### src/rtl/sram_arbiter2_if.sv
// Bus bundle between the two requesters, the arbiter and the 8x32 SRAM.
// The slave view belongs to the arbiter; the master view belongs to the
// requesters and the SRAM array that sit around it.
interface sram_arbiter2_if #(
  parameter int DATA_W = 32
);
  logic              req0;
  logic              req1;
  logic              wr0;
  logic              wr1;
  logic [2:0]        addr0;
  logic [2:0]        addr1;
  logic [DATA_W-1:0] wd0;
  logic [DATA_W-1:0] wd1;
  logic              gnt0;
  logic              gnt1;
  logic              done0;
  logic              done1;
  logic [DATA_W-1:0] rdata0;
  logic [DATA_W-1:0] rdata1;
  logic [2:0]        sram_addr;
  logic              sram_we;
  logic [DATA_W-1:0] sram_wd;
  logic [DATA_W-1:0] sram_rd;
  logic              busy;

  modport slave (
    input  req0, req1, wr0, wr1, addr0, addr1, wd0, wd1, sram_rd,
    output gnt0, gnt1, done0, done1, rdata0, rdata1,
    output sram_addr, sram_we, sram_wd, busy
  );

  modport master (
    output req0, req1, wr0, wr1, addr0, addr1, wd0, wd1, sram_rd,
    input  gnt0, gnt1, done0, done1, rdata0, rdata1,
    input  sram_addr, sram_we, sram_wd, busy
  );
endinterface

### src/rtl/sram_arbiter2.sv
// Two-port round-robin arbiter in front of a single-port 8x32 SRAM.
// Each access takes IDLE -> ISSUE -> COMPLETE: the grant pulse marks ISSUE,
// writes land at the edge ending ISSUE, reads are captured at the edge
// ending COMPLETE, and done pulses in the first IDLE cycle afterwards.
module sram_arbiter2 #(
  parameter int DATA_W = 32
) (
  input logic           clk,
  input logic           rst,
  sram_arbiter2_if.slave bus
);

  typedef enum logic [1:0] {
    IDLE     = 2'd0,
    ISSUE    = 2'd1,
    COMPLETE = 2'd2
  } state_t;

  state_t            state;
  logic              last;       // port served most recently (1 = port 1)
  logic              win_p0;     // port owning the access in flight
  logic              wr_p0;
  logic [2:0]        addr_p0;
  logic [DATA_W-1:0] wd_p0;
  logic              we_n_p1;
  logic              gnt0_p1;
  logic              gnt1_p1;
  logic              done0_p1;
  logic              done1_p1;
  logic [DATA_W-1:0] rdata0_p1;
  logic [DATA_W-1:0] rdata1_p1;
  logic              busy_p1;

  logic              any_req;
  logic              pick;

  // Round-robin choice: a lone requester wins, a tie goes to the port not served last.
  always_comb begin
    any_req = bus.req0 | bus.req1;
    pick    = 1'b0;
    if (bus.req0 && bus.req1) begin
      pick = ~last;
    end else begin
      pick = bus.req1;
    end
  end

  // Access sequencer: latches the winner's payload, pulses grant/done, captures read data.
  always_ff @(posedge clk) begin
    if (rst) begin
      state     <= IDLE;
      last      <= 1'b1;
      win_p0    <= 1'b0;
      wr_p0     <= 1'b0;
      addr_p0   <= 3'd0;
      wd_p0     <= '0;
      we_n_p1   <= 1'b1;
      gnt0_p1   <= 1'b0;
      gnt1_p1   <= 1'b0;
      done0_p1  <= 1'b0;
      done1_p1  <= 1'b0;
      rdata0_p1 <= '0;
      rdata1_p1 <= '0;
      busy_p1   <= 1'b0;
    end else begin
      gnt0_p1  <= 1'b0;
      gnt1_p1  <= 1'b0;
      done0_p1 <= 1'b0;
      done1_p1 <= 1'b0;
      we_n_p1  <= 1'b1;
      case (state)
        IDLE: begin
          if (any_req) begin
            state   <= ISSUE;
            busy_p1 <= 1'b1;
            win_p0  <= pick;
            last    <= pick;
            wr_p0   <= pick ? bus.wr1   : bus.wr0;
            addr_p0 <= pick ? bus.addr1 : bus.addr0;
            wd_p0   <= pick ? bus.wd1   : bus.wd0;
            we_n_p1 <= pick ? ~bus.wr1  : ~bus.wr0;
            gnt0_p1 <= ~pick;
            gnt1_p1 <= pick;
          end
        end
        ISSUE: begin
          state <= COMPLETE;
        end
        COMPLETE: begin
          state   <= IDLE;
          busy_p1 <= 1'b0;
          if (win_p0) begin
            done1_p1 <= 1'b1;
          end else begin
            done0_p1 <= 1'b1;
          end
          if (!wr_p0) begin
            if (win_p0) begin
              rdata1_p1 <= bus.sram_rd;
            end else begin
              rdata0_p1 <= bus.sram_rd;
            end
          end
        end
        default: begin
          state   <= IDLE;
          busy_p1 <= 1'b0;
        end
      endcase
    end
  end

  // Reset also masks the write strobe so a write aborted in ISSUE never reaches the array.
  assign bus.sram_we   = we_n_p1 | rst;
  assign bus.sram_addr = addr_p0;
  assign bus.sram_wd   = wd_p0;
  assign bus.gnt0      = gnt0_p1;
  assign bus.gnt1      = gnt1_p1;
  assign bus.done0     = done0_p1;
  assign bus.done1     = done1_p1;
  assign bus.rdata0    = rdata0_p1;
  assign bus.rdata1    = rdata1_p1;
  assign bus.busy      = busy_p1;

endmodule

### src/flat_wrapper.sv
// flat-port wrapper written by rule: the top's interface ports become plain ports
module sram_arbiter2_flat 
#(
  parameter int DATA_W = 32
)
  (clk, rst, bus_req0, bus_req1, bus_wr0, bus_wr1, bus_addr0, bus_addr1, bus_wd0, bus_wd1, bus_sram_rd, bus_gnt0, bus_gnt1, bus_done0, bus_done1, bus_rdata0, bus_rdata1, bus_sram_addr, bus_sram_we, bus_sram_wd, bus_busy);
  sram_arbiter2_if #(.DATA_W(DATA_W)) bus_i ();
  input logic clk;
  input logic rst;
  input wire logic [$bits(bus_i.req0)-1:0] bus_req0;
  input wire logic [$bits(bus_i.req1)-1:0] bus_req1;
  input wire logic [$bits(bus_i.wr0)-1:0] bus_wr0;
  input wire logic [$bits(bus_i.wr1)-1:0] bus_wr1;
  input wire logic [$bits(bus_i.addr0)-1:0] bus_addr0;
  input wire logic [$bits(bus_i.addr1)-1:0] bus_addr1;
  input wire logic [$bits(bus_i.wd0)-1:0] bus_wd0;
  input wire logic [$bits(bus_i.wd1)-1:0] bus_wd1;
  input wire logic [$bits(bus_i.sram_rd)-1:0] bus_sram_rd;
  output wire logic [$bits(bus_i.gnt0)-1:0] bus_gnt0;
  output wire logic [$bits(bus_i.gnt1)-1:0] bus_gnt1;
  output wire logic [$bits(bus_i.done0)-1:0] bus_done0;
  output wire logic [$bits(bus_i.done1)-1:0] bus_done1;
  output wire logic [$bits(bus_i.rdata0)-1:0] bus_rdata0;
  output wire logic [$bits(bus_i.rdata1)-1:0] bus_rdata1;
  output wire logic [$bits(bus_i.sram_addr)-1:0] bus_sram_addr;
  output wire logic [$bits(bus_i.sram_we)-1:0] bus_sram_we;
  output wire logic [$bits(bus_i.sram_wd)-1:0] bus_sram_wd;
  output wire logic [$bits(bus_i.busy)-1:0] bus_busy;
  assign bus_i.req0 = bus_req0;
  assign bus_i.req1 = bus_req1;
  assign bus_i.wr0 = bus_wr0;
  assign bus_i.wr1 = bus_wr1;
  assign bus_i.addr0 = bus_addr0;
  assign bus_i.addr1 = bus_addr1;
  assign bus_i.wd0 = bus_wd0;
  assign bus_i.wd1 = bus_wd1;
  assign bus_i.sram_rd = bus_sram_rd;
  assign bus_gnt0 = bus_i.gnt0;
  assign bus_gnt1 = bus_i.gnt1;
  assign bus_done0 = bus_i.done0;
  assign bus_done1 = bus_i.done1;
  assign bus_rdata0 = bus_i.rdata0;
  assign bus_rdata1 = bus_i.rdata1;
  assign bus_sram_addr = bus_i.sram_addr;
  assign bus_sram_we = bus_i.sram_we;
  assign bus_sram_wd = bus_i.sram_wd;
  assign bus_busy = bus_i.busy;
  sram_arbiter2 #(.DATA_W(DATA_W)) u_core (.clk(clk), .rst(rst), .bus(bus_i));
endmodule
### config.mk
export PLATFORM = asap7
export DESIGN_NAME = sram_arbiter2_flat
export DESIGN_NICKNAME = d
export VERILOG_FILES = /design/src/rtl/sram_arbiter2_if.sv /design/src/rtl/sram_arbiter2.sv /design/src/flat_wrapper.sv
export SDC_FILE = /design/constraint.sdc
export NUM_CORES = 1
export LEC_CHECK = 0
export BUFFER_PORTS_ARGS = -buffer_cell BUFx2_ASAP7_75t_R
export CAP_MARGIN = 20
export CORE_UTILIZATION = 45
export CORNER = TC
export CTS_CLUSTER_DIAMETER = 20
export CTS_CLUSTER_SIZE = 16
export DETAILED_ROUTE_END_ITERATION = 10
export PLACE_DENSITY = 0.83
export SETUP_SLACK_MARGIN = 15.0
export SYNTH_ARGS = -nofsm -noshare
export SYNTH_HDL_FRONTEND = slang
export SYNTH_SLANG_ARGS = --single-unit
### constraint.sdc
# times in ps, capacitances in fF
create_clock -name clk -period 215 [get_ports clk]
set_input_delay 43 -clock clk [delete_from_list [all_inputs] [get_ports clk]]
set_output_delay 43 -clock clk [all_outputs]
set_load 2 [all_outputs]
==> results.py, run 1 <==
metrics = {
    "cells_and_area": {
        "syn_to_final_growth_pct": 44.8,
        "diodes": 0,
        "final_common_cell": "BUFx3",
        "layout_common_cells": "244 x BUFx3, 143 x BUFx2, 139 x INVx1, 108 x DFFHQNx1, 69 x OA211x2",
        "n_fill_cell": 699,
        "final_nets": 1041,
        "post_route_cells_drive_above_1_share": 0.548,
    },
    "global_routing": {
        "grt-ovfl-total": 0,
        "grt.busiest_layer": "M2",
        "grt_util_m3": 0.207,
        "grt_max_degree": 67,
        "use_m4": 0.0589,
        "grtUsageTotal": 0.110,
        "grt_pass1_wl_um": 3300,
        "grt_pass1_vias": 6623,
        "use_m2": 0.238,
    },
    "routing": {
        "wl_per_cell_um": 2.17,
        "drt_iter0_markers": 227,
        "postRouteWirelength_um": 2250,
        "drtPass1Iterations": 5,
        "drc_errors": 0,
        "route.vias.total": 7398,
        "via_per_inst": 7.15,
        "ant_nets": 0,
    },
    "logic_synthesis": {
        "synth_compound_area_frac": 0.247,
        "synth_area_per_cell_um2": 0.136,
        "synth_xor_area_frac": 0,
        "syn_area_um2": 78.5,
        "synth_area_leaders": "DFFHQNx1 41%, OA211x2 10%, INVx1 7.9%",
        "synth_comb_area_leader": "compound AO/OA/AOI/OAI gates",
        "yosys_warnings": 1,
        "synth_top_area_cell": "DFFHQNx1",
        "ys_ff_latch": 110,
        "yosys.area.top_type_share": 0.409,
        "synth_cell_types": 28,
        "seq_area_frac_synth": 0.409,
        "syn-instance-count": 576,
        "syn_nets": 684,
        "synth-adder-area-share": 0,
        "yosys.area_share.simple": 0.188,
    },
    "sta": {
        "skew_ps": 4.94,
        "rsz0062_at_grt": "true",
        "slew_violations": 0,
        "tightest_slew_ps": 118,
        "layout_setup_ws_ps": -12.4,
        "post-route-period-util": 1.06,
        "fmax_ghz": 4.40,
        "hold_violations": 0,
        "timing.slew.headroom": 0.630,
        "setup_viol": 67,
        "tns_ps": -241,
        "min_period_ps": 227,
    },
    "critical_path": {
        "ff2ff_path_depth": 4,
        "path_delay_family": "flip-flops",
        "r2r-end": "u_core.bus.rdata1[10]",
        "start_kind": "register",
        "worstSetupPathType": "reg -> reg",
        "rrSetupSlack_ps": -12,
        "r2r_start": "u_core.win_p0",
        "crit_slowest_cell": "DFFHQNx2",
        "crit_path_end_kind": "register",
        "critical_path_buf_inv_count": 2,
        "crit_chain": "BUFx6f -> BUFx16f -> OR5x1 -> OA211x2",
        "crit_fanout": 66,
        "cp.arrival_ps": 292,
        "cp_data_required_time_ps": 280,
        "crit_start": "u_core.win_p0",
        "crit_cells": 4,
        "critical_path.max_stage_delay_ps": 68,
        "crit_path_end": "u_core.bus.rdata1[10]",
    },
    "clocking": {
        "htreeDepth": 3,
        "cts_buffers": 9,
        "ctsLongestPathBuffers": 2,
        "root_buffer": "BUFx4",
        "insertion_delay_ps": 68,
        "clock-sinks": 110,
        "cts_tree": "built",
        "cts.clk_slew.worst_paths_ps": 33,
    },
    "power_and_ir_drop": {
        "power_density_nw_per_um2": 12900,
        "total_leakage_power_nw": 118,
        "ir_worst_vdd_v": 0.00458,
    },
    "floorplan": {
        "rows": 48,
        "dieArea_um2": 231,
        "io_pins": 213,
        "die_w_um": 15.2,
        "initial_core_util": 0.460,
        "core_area_um2": 171,
        "die_h_um": 15.2,
    },
    "hold_path": {
        "hold-path-cell-count": 3,
        "holdCritPathClass": "in -> reg",
    },
    "place": {
        "routabilityCongestion": 0.584,
        "dp_hpwl_um": 1410,
        "dp_slack_ps": -15.5,
        "io_buffers": 212,
    },
    "run_status": {
        "violations": "negative setup slack",
        "status": "complete, but fails checks",
    },
    "job": {
        "cap_violations": 0,
    },
}
==> routing by layer <==
metal	wire, um	part of all wire
M2	724	0.32
M3	1050	0.47
M4	367	0.16
M5	104	0.046
M6	0	0
M7	0	0
==> cells by family (layout without fill, tap and decap cells) <==
logic type / Yosys count / count (layout)
and+or+nand+nor: 114 / 114
AOI/OAI and AO/OA: 141 / 141
DFF: 110 / 110
buffers and inverters: 211 / 573
==> through the flow <==
step / instances / utilization / hold WS (ps) / total power [mW] / cell area [um2]
floorplan: 576 / - / 40.0 / 0.911 / 78.9
global placement: 850 / 0.555 / 58.2 / 0.998 / 94.8
detailed placement: 850 / 0.555 / 58.4 / 1.00 / 94.8
CTS: 988 / 0.639 / 2.74 / 1.43 / 109
global route: 1034 / 0.666 / 0.161 / 1.50 / 114
finish: 1034 / 0.666 / 5.65 / 1.46 / 114
==> timing repair <==
| item | in CTS | in global routing |
|---|---|---|
| setup endpoints to repair | 205 | 209 |
| setup buffers | 81 | 43 |
| gates resized for setup | 119 | 19 |
| hold buffers | 37 | 0 |
| endpoints found under the hold margin | 37 | 0 |
| cloned | 4 | 3 |
| pin swaps | 11 | 6 |
==> cell type report <==
| type | instances | area (um2) | share of cell area |
|---|---|---|---|
| multi-input combinational | 255 | 34.3 | 0.302 |
| clock buffer | 12 | 1.76 | 0.0155 |
| sequential | 110 | 32.1 | 0.282 |
| tap | 96 | 2.80 | 0.0246 |
| clock inverter | 4 | 0.394 | 0.00346 |
| inverter | 143 | 6.39 | 0.0562 |
| timing repair buffer | 414 | 35.9 | 0.316 |
==> worst register-to-register path: cells and delay by family, from the launching register on <==
kind,cells,stage delay [ps]
buffers and inverters,2,46
and+or+nand+nor,1,74
AOI/OAI and AO/OA,1,36
DFF,1,68
==> synth_stat cells <==
cell / count
AND2x2: 1
AND3x1: 2
AND3x2: 1
AND4x1: 2
AND5x1: 32
AND5x2: 1
AO221x1: 34
AO221x2: 2
AO32x1: 2
AOI211x1: 32
AOI21x1: 1
AOI22x1: 1
BUFx12f: 1
BUFx2: 52
BUFx3: 5
BUFx6f: 10
DFFHQNx1: 110
INVx1: 141
INVx2: 1
INVx3: 1
NAND2x1: 2
NOR2x1: 1
NOR3x1: 36
OA211x2: 69
OR2x2: 2
OR4x1: 1
OR4x2: 1
OR5x1: 32
==> flip-flops by register name, summed over array words and instances, names as in the netlist <==
signal / flops
u_core.state: 2
u_core.last: 1
u_core.bus.rdata1: 32
u_core.bus.sram_addr: 3
u_core.bus.rdata0: 32
u_core.bus.gnt0: 1
u_core.bus.done0: 1
u_core.win_p0: 1
u_core.we_n_p1: 1
u_core.bus.sram_wd: 32
u_core.bus.done1: 1
u_core.bus.gnt1: 1
u_core.bus.busy: 1
u_core.wr_p0: 1
==> report_power, final <==
part | total [mW] | switching, mW | internal [mW]
registers | 0.679 | 0.0215 | 0.657
logic | 0.401 | 0.191 | 0.209
clock network | 0.383 | 0.211 | 0.172
total | 1.46 | 0.424 | 1.04
==> worst min path at each step <==
stage	end	slack, ps	startpoint
after global placement	u_core.we_n_p1	58	bus_wr0
after CTS	u_core.we_n_p1	3	bus_wr1
after global routing	u_core.we_n_p1	0.2	bus_wr1
after floorplan	u_core.we_n_p1	40	bus_wr0
after detailed placement	u_core.bus.rdata0[24]	58	u_core.bus.rdata0[24]
final	u_core.we_n_p1	6	bus_wr1
(Power assumes the default switching activity.)
==> run 2, diff against run 1 <==
- CELL_PAD_IN_SITES_DETAIL_PLACEMENT: default -> 0
- CELL_PAD_IN_SITES_GLOBAL_PLACEMENT: default -> 2
- CORE_UTILIZATION: 45 -> 29
- PLACE_DENSITY: 0.83 -> 0.85
==> results.py, run 2 (same netlist as run 1, synthesis figures left out) <==
metrics = {
    "sta": {
        "rsz0062_at_grt": "true",
        "layout_setup_ws_ps": -11.4,
        "hold_violations": 0,
        "whs_ps": 9.64,
        "post-route-period-util": 1.05,
        "skew_ps": 5.18,
        "tightest_slew_ps": 117,
        "min_period_ps": 226,
        "slew_violations": 0,
        "fmax_ghz": 4.42,
        "setup_viol": 101,
        "timing.slew.headroom": 0.634,
    },
    "run_status": {
        "violations": "negative setup slack",
        "status": "complete, but fails checks",
    },
    "floorplan": {
        "core_area_um2": 266,
        "die_h_um": 18.5,
        "rows": 60,
        "initial_core_util": 0.295,
        "io_pins": 213,
        "dieArea_um2": 340,
        "die_w_um": 18.5,
    },
    "routing": {
        "route.vias.total": 7126,
        "wl_m3_um": 1040,
        "postRouteWirelength_um": 2330,
        "routedLengthm2_um": 908,
        "drt_iter0_markers": 186,
        "ant_nets": 0,
        "drtPass1Iterations": 4,
        "drc_errors": 0,
        "route.m4.wl_um": 278,
        "via_per_inst": 6.76,
        "wl_per_cell_um": 2.21,
    },
    "cells_and_area": {
        "syn_to_final_growth_pct": 45.4,
        "post_route_cells_drive_above_1_share": 0.548,
        "diodes": 0,
        "layout_common_cells": "231 x BUFx3, 145 x BUFx2, 137 x INVx1, 109 x DFFHQNx1, 69 x OA211x2",
        "final_common_cell": "BUFx3",
        "fin_area_um2": 114,
        "final_nets": 1037,
    },
    "power_and_ir_drop": {
        "ir_worst_vdd_v": 0.00382,
        "finalPower_mw": 1.41,
        "power_density_nw_per_um2": 12300,
        "total_leakage_power_nw": 118,
    },
    "clocking": {
        "ctsLongestPathBuffers": 2,
        "cts.clk_slew.worst_paths_ps": 36,
        "cts_tree": "built",
        "root_buffer": "BUFx4",
        "insertion_delay_ps": 69,
        "cts_buffers": 9,
        "clock-sinks": 110,
        "htreeDepth": 3,
    },
    "critical_path": {
        "cp_data_required_time_ps": 282,
        "cp.arrival_ps": 294,
        "crit_fanout": 66,
        "worstSetupPathType": "reg -> reg",
        "start_kind": "register",
        "crit_path_end_kind": "register",
    },
    "place": {
        "dp_hpwl_um": 1530,
        "io_buffers": 212,
        "routabilityCongestion": 0.534,
        "dp_slack_ps": -10.2,
        "placed_area_um2": 96.0,
    },
    "job": {
        "cap_violations": 0,
    },
    "global_routing": {
        "grt_pass1_wl_um": 3480,
        "grt_pass1_vias": 6724,
        "grt_max_degree": 71,
        "grt-ovfl-total": 0,
        "grtUsageTotal": 0.0795,
    },
    "hold_path": {
        "holdCritPathClass": "in -> reg",
    },
}
[run 2: power breakdown]
part	total, mW	internal [mW]	switching, mW
sequential	0.677	0.657	0.0207
combinational	0.401	0.209	0.192
clock	0.329	0.104	0.225
[run 2: critical path, stage by stage, from the launching register on]
cell      delay, ps
DFFHQNx2         68
BUFx6f           30
OR5x1            59
OA211x2          36
[run 2: repair_timing]
action / in CTS / in global routing
endpoints found under the setup margin: 208 / 209
hold endpoints to repair: 38 / 0
hold buffers: 39 / 0
gates resized for setup: 126 / 10
gates cloned: 5 / 1
setup buffers: 92 / 26
pin swaps: 37 / 33
[run 2: through the flow]
step | util | cells | setup TNS (ps)
global route | 0.429 | 1054 | -1224
finish | 0.429 | 1054 | -734
detailed placement | 0.361 | 875 | -272
CTS | 0.419 | 1027 | -695
global placement | 0.361 | 875 | -136
floorplan | - | 576 | 0
[run 2: path summary, 6_finish.rpt]
| kind | slack (ps) | cells after the start | endpoint | startpoint |
|---|---|---|---|---|
| hold / removal | 10 | 3 | u_core.bus.sram_wd[18] | bus_wd0[18] |
| setup / recovery | -11 | 3 | u_core.bus.rdata1[0] | u_core.win_p0 |
| setup reg to reg | -11 | 3 | u_core.bus.rdata1[0] | u_core.win_p0 |
| hold reg to reg | 72 | 2 | u_core.bus.rdata0[3] | u_core.bus.rdata0[3] |
[run 2: final cells by class]
type                            count  area [um2]
Inverter                          143        6.37
Tap cell                          120        3.50
Timing Repair Buffer              410        36.1
Clock buffer                       10        1.04
Clock inverter                      6       0.846
Fill cell                        1332         152
Sequential cell                   110        32.1
Multi-Input combinational cell    255        34.2
[run 2: layer usage]
metal / share of wire / up-vias / GRT usage
M7: 0 / - / 0
M6: 0 / 0 / 0
M5: 0.046 / 0 / 0.0293
M4: 0.12 / 109 / 0.0366
M3: 0.44 / 507 / 0.146
M2: 0.39 / 3723 / 0.180
M1: - / 2787 / -
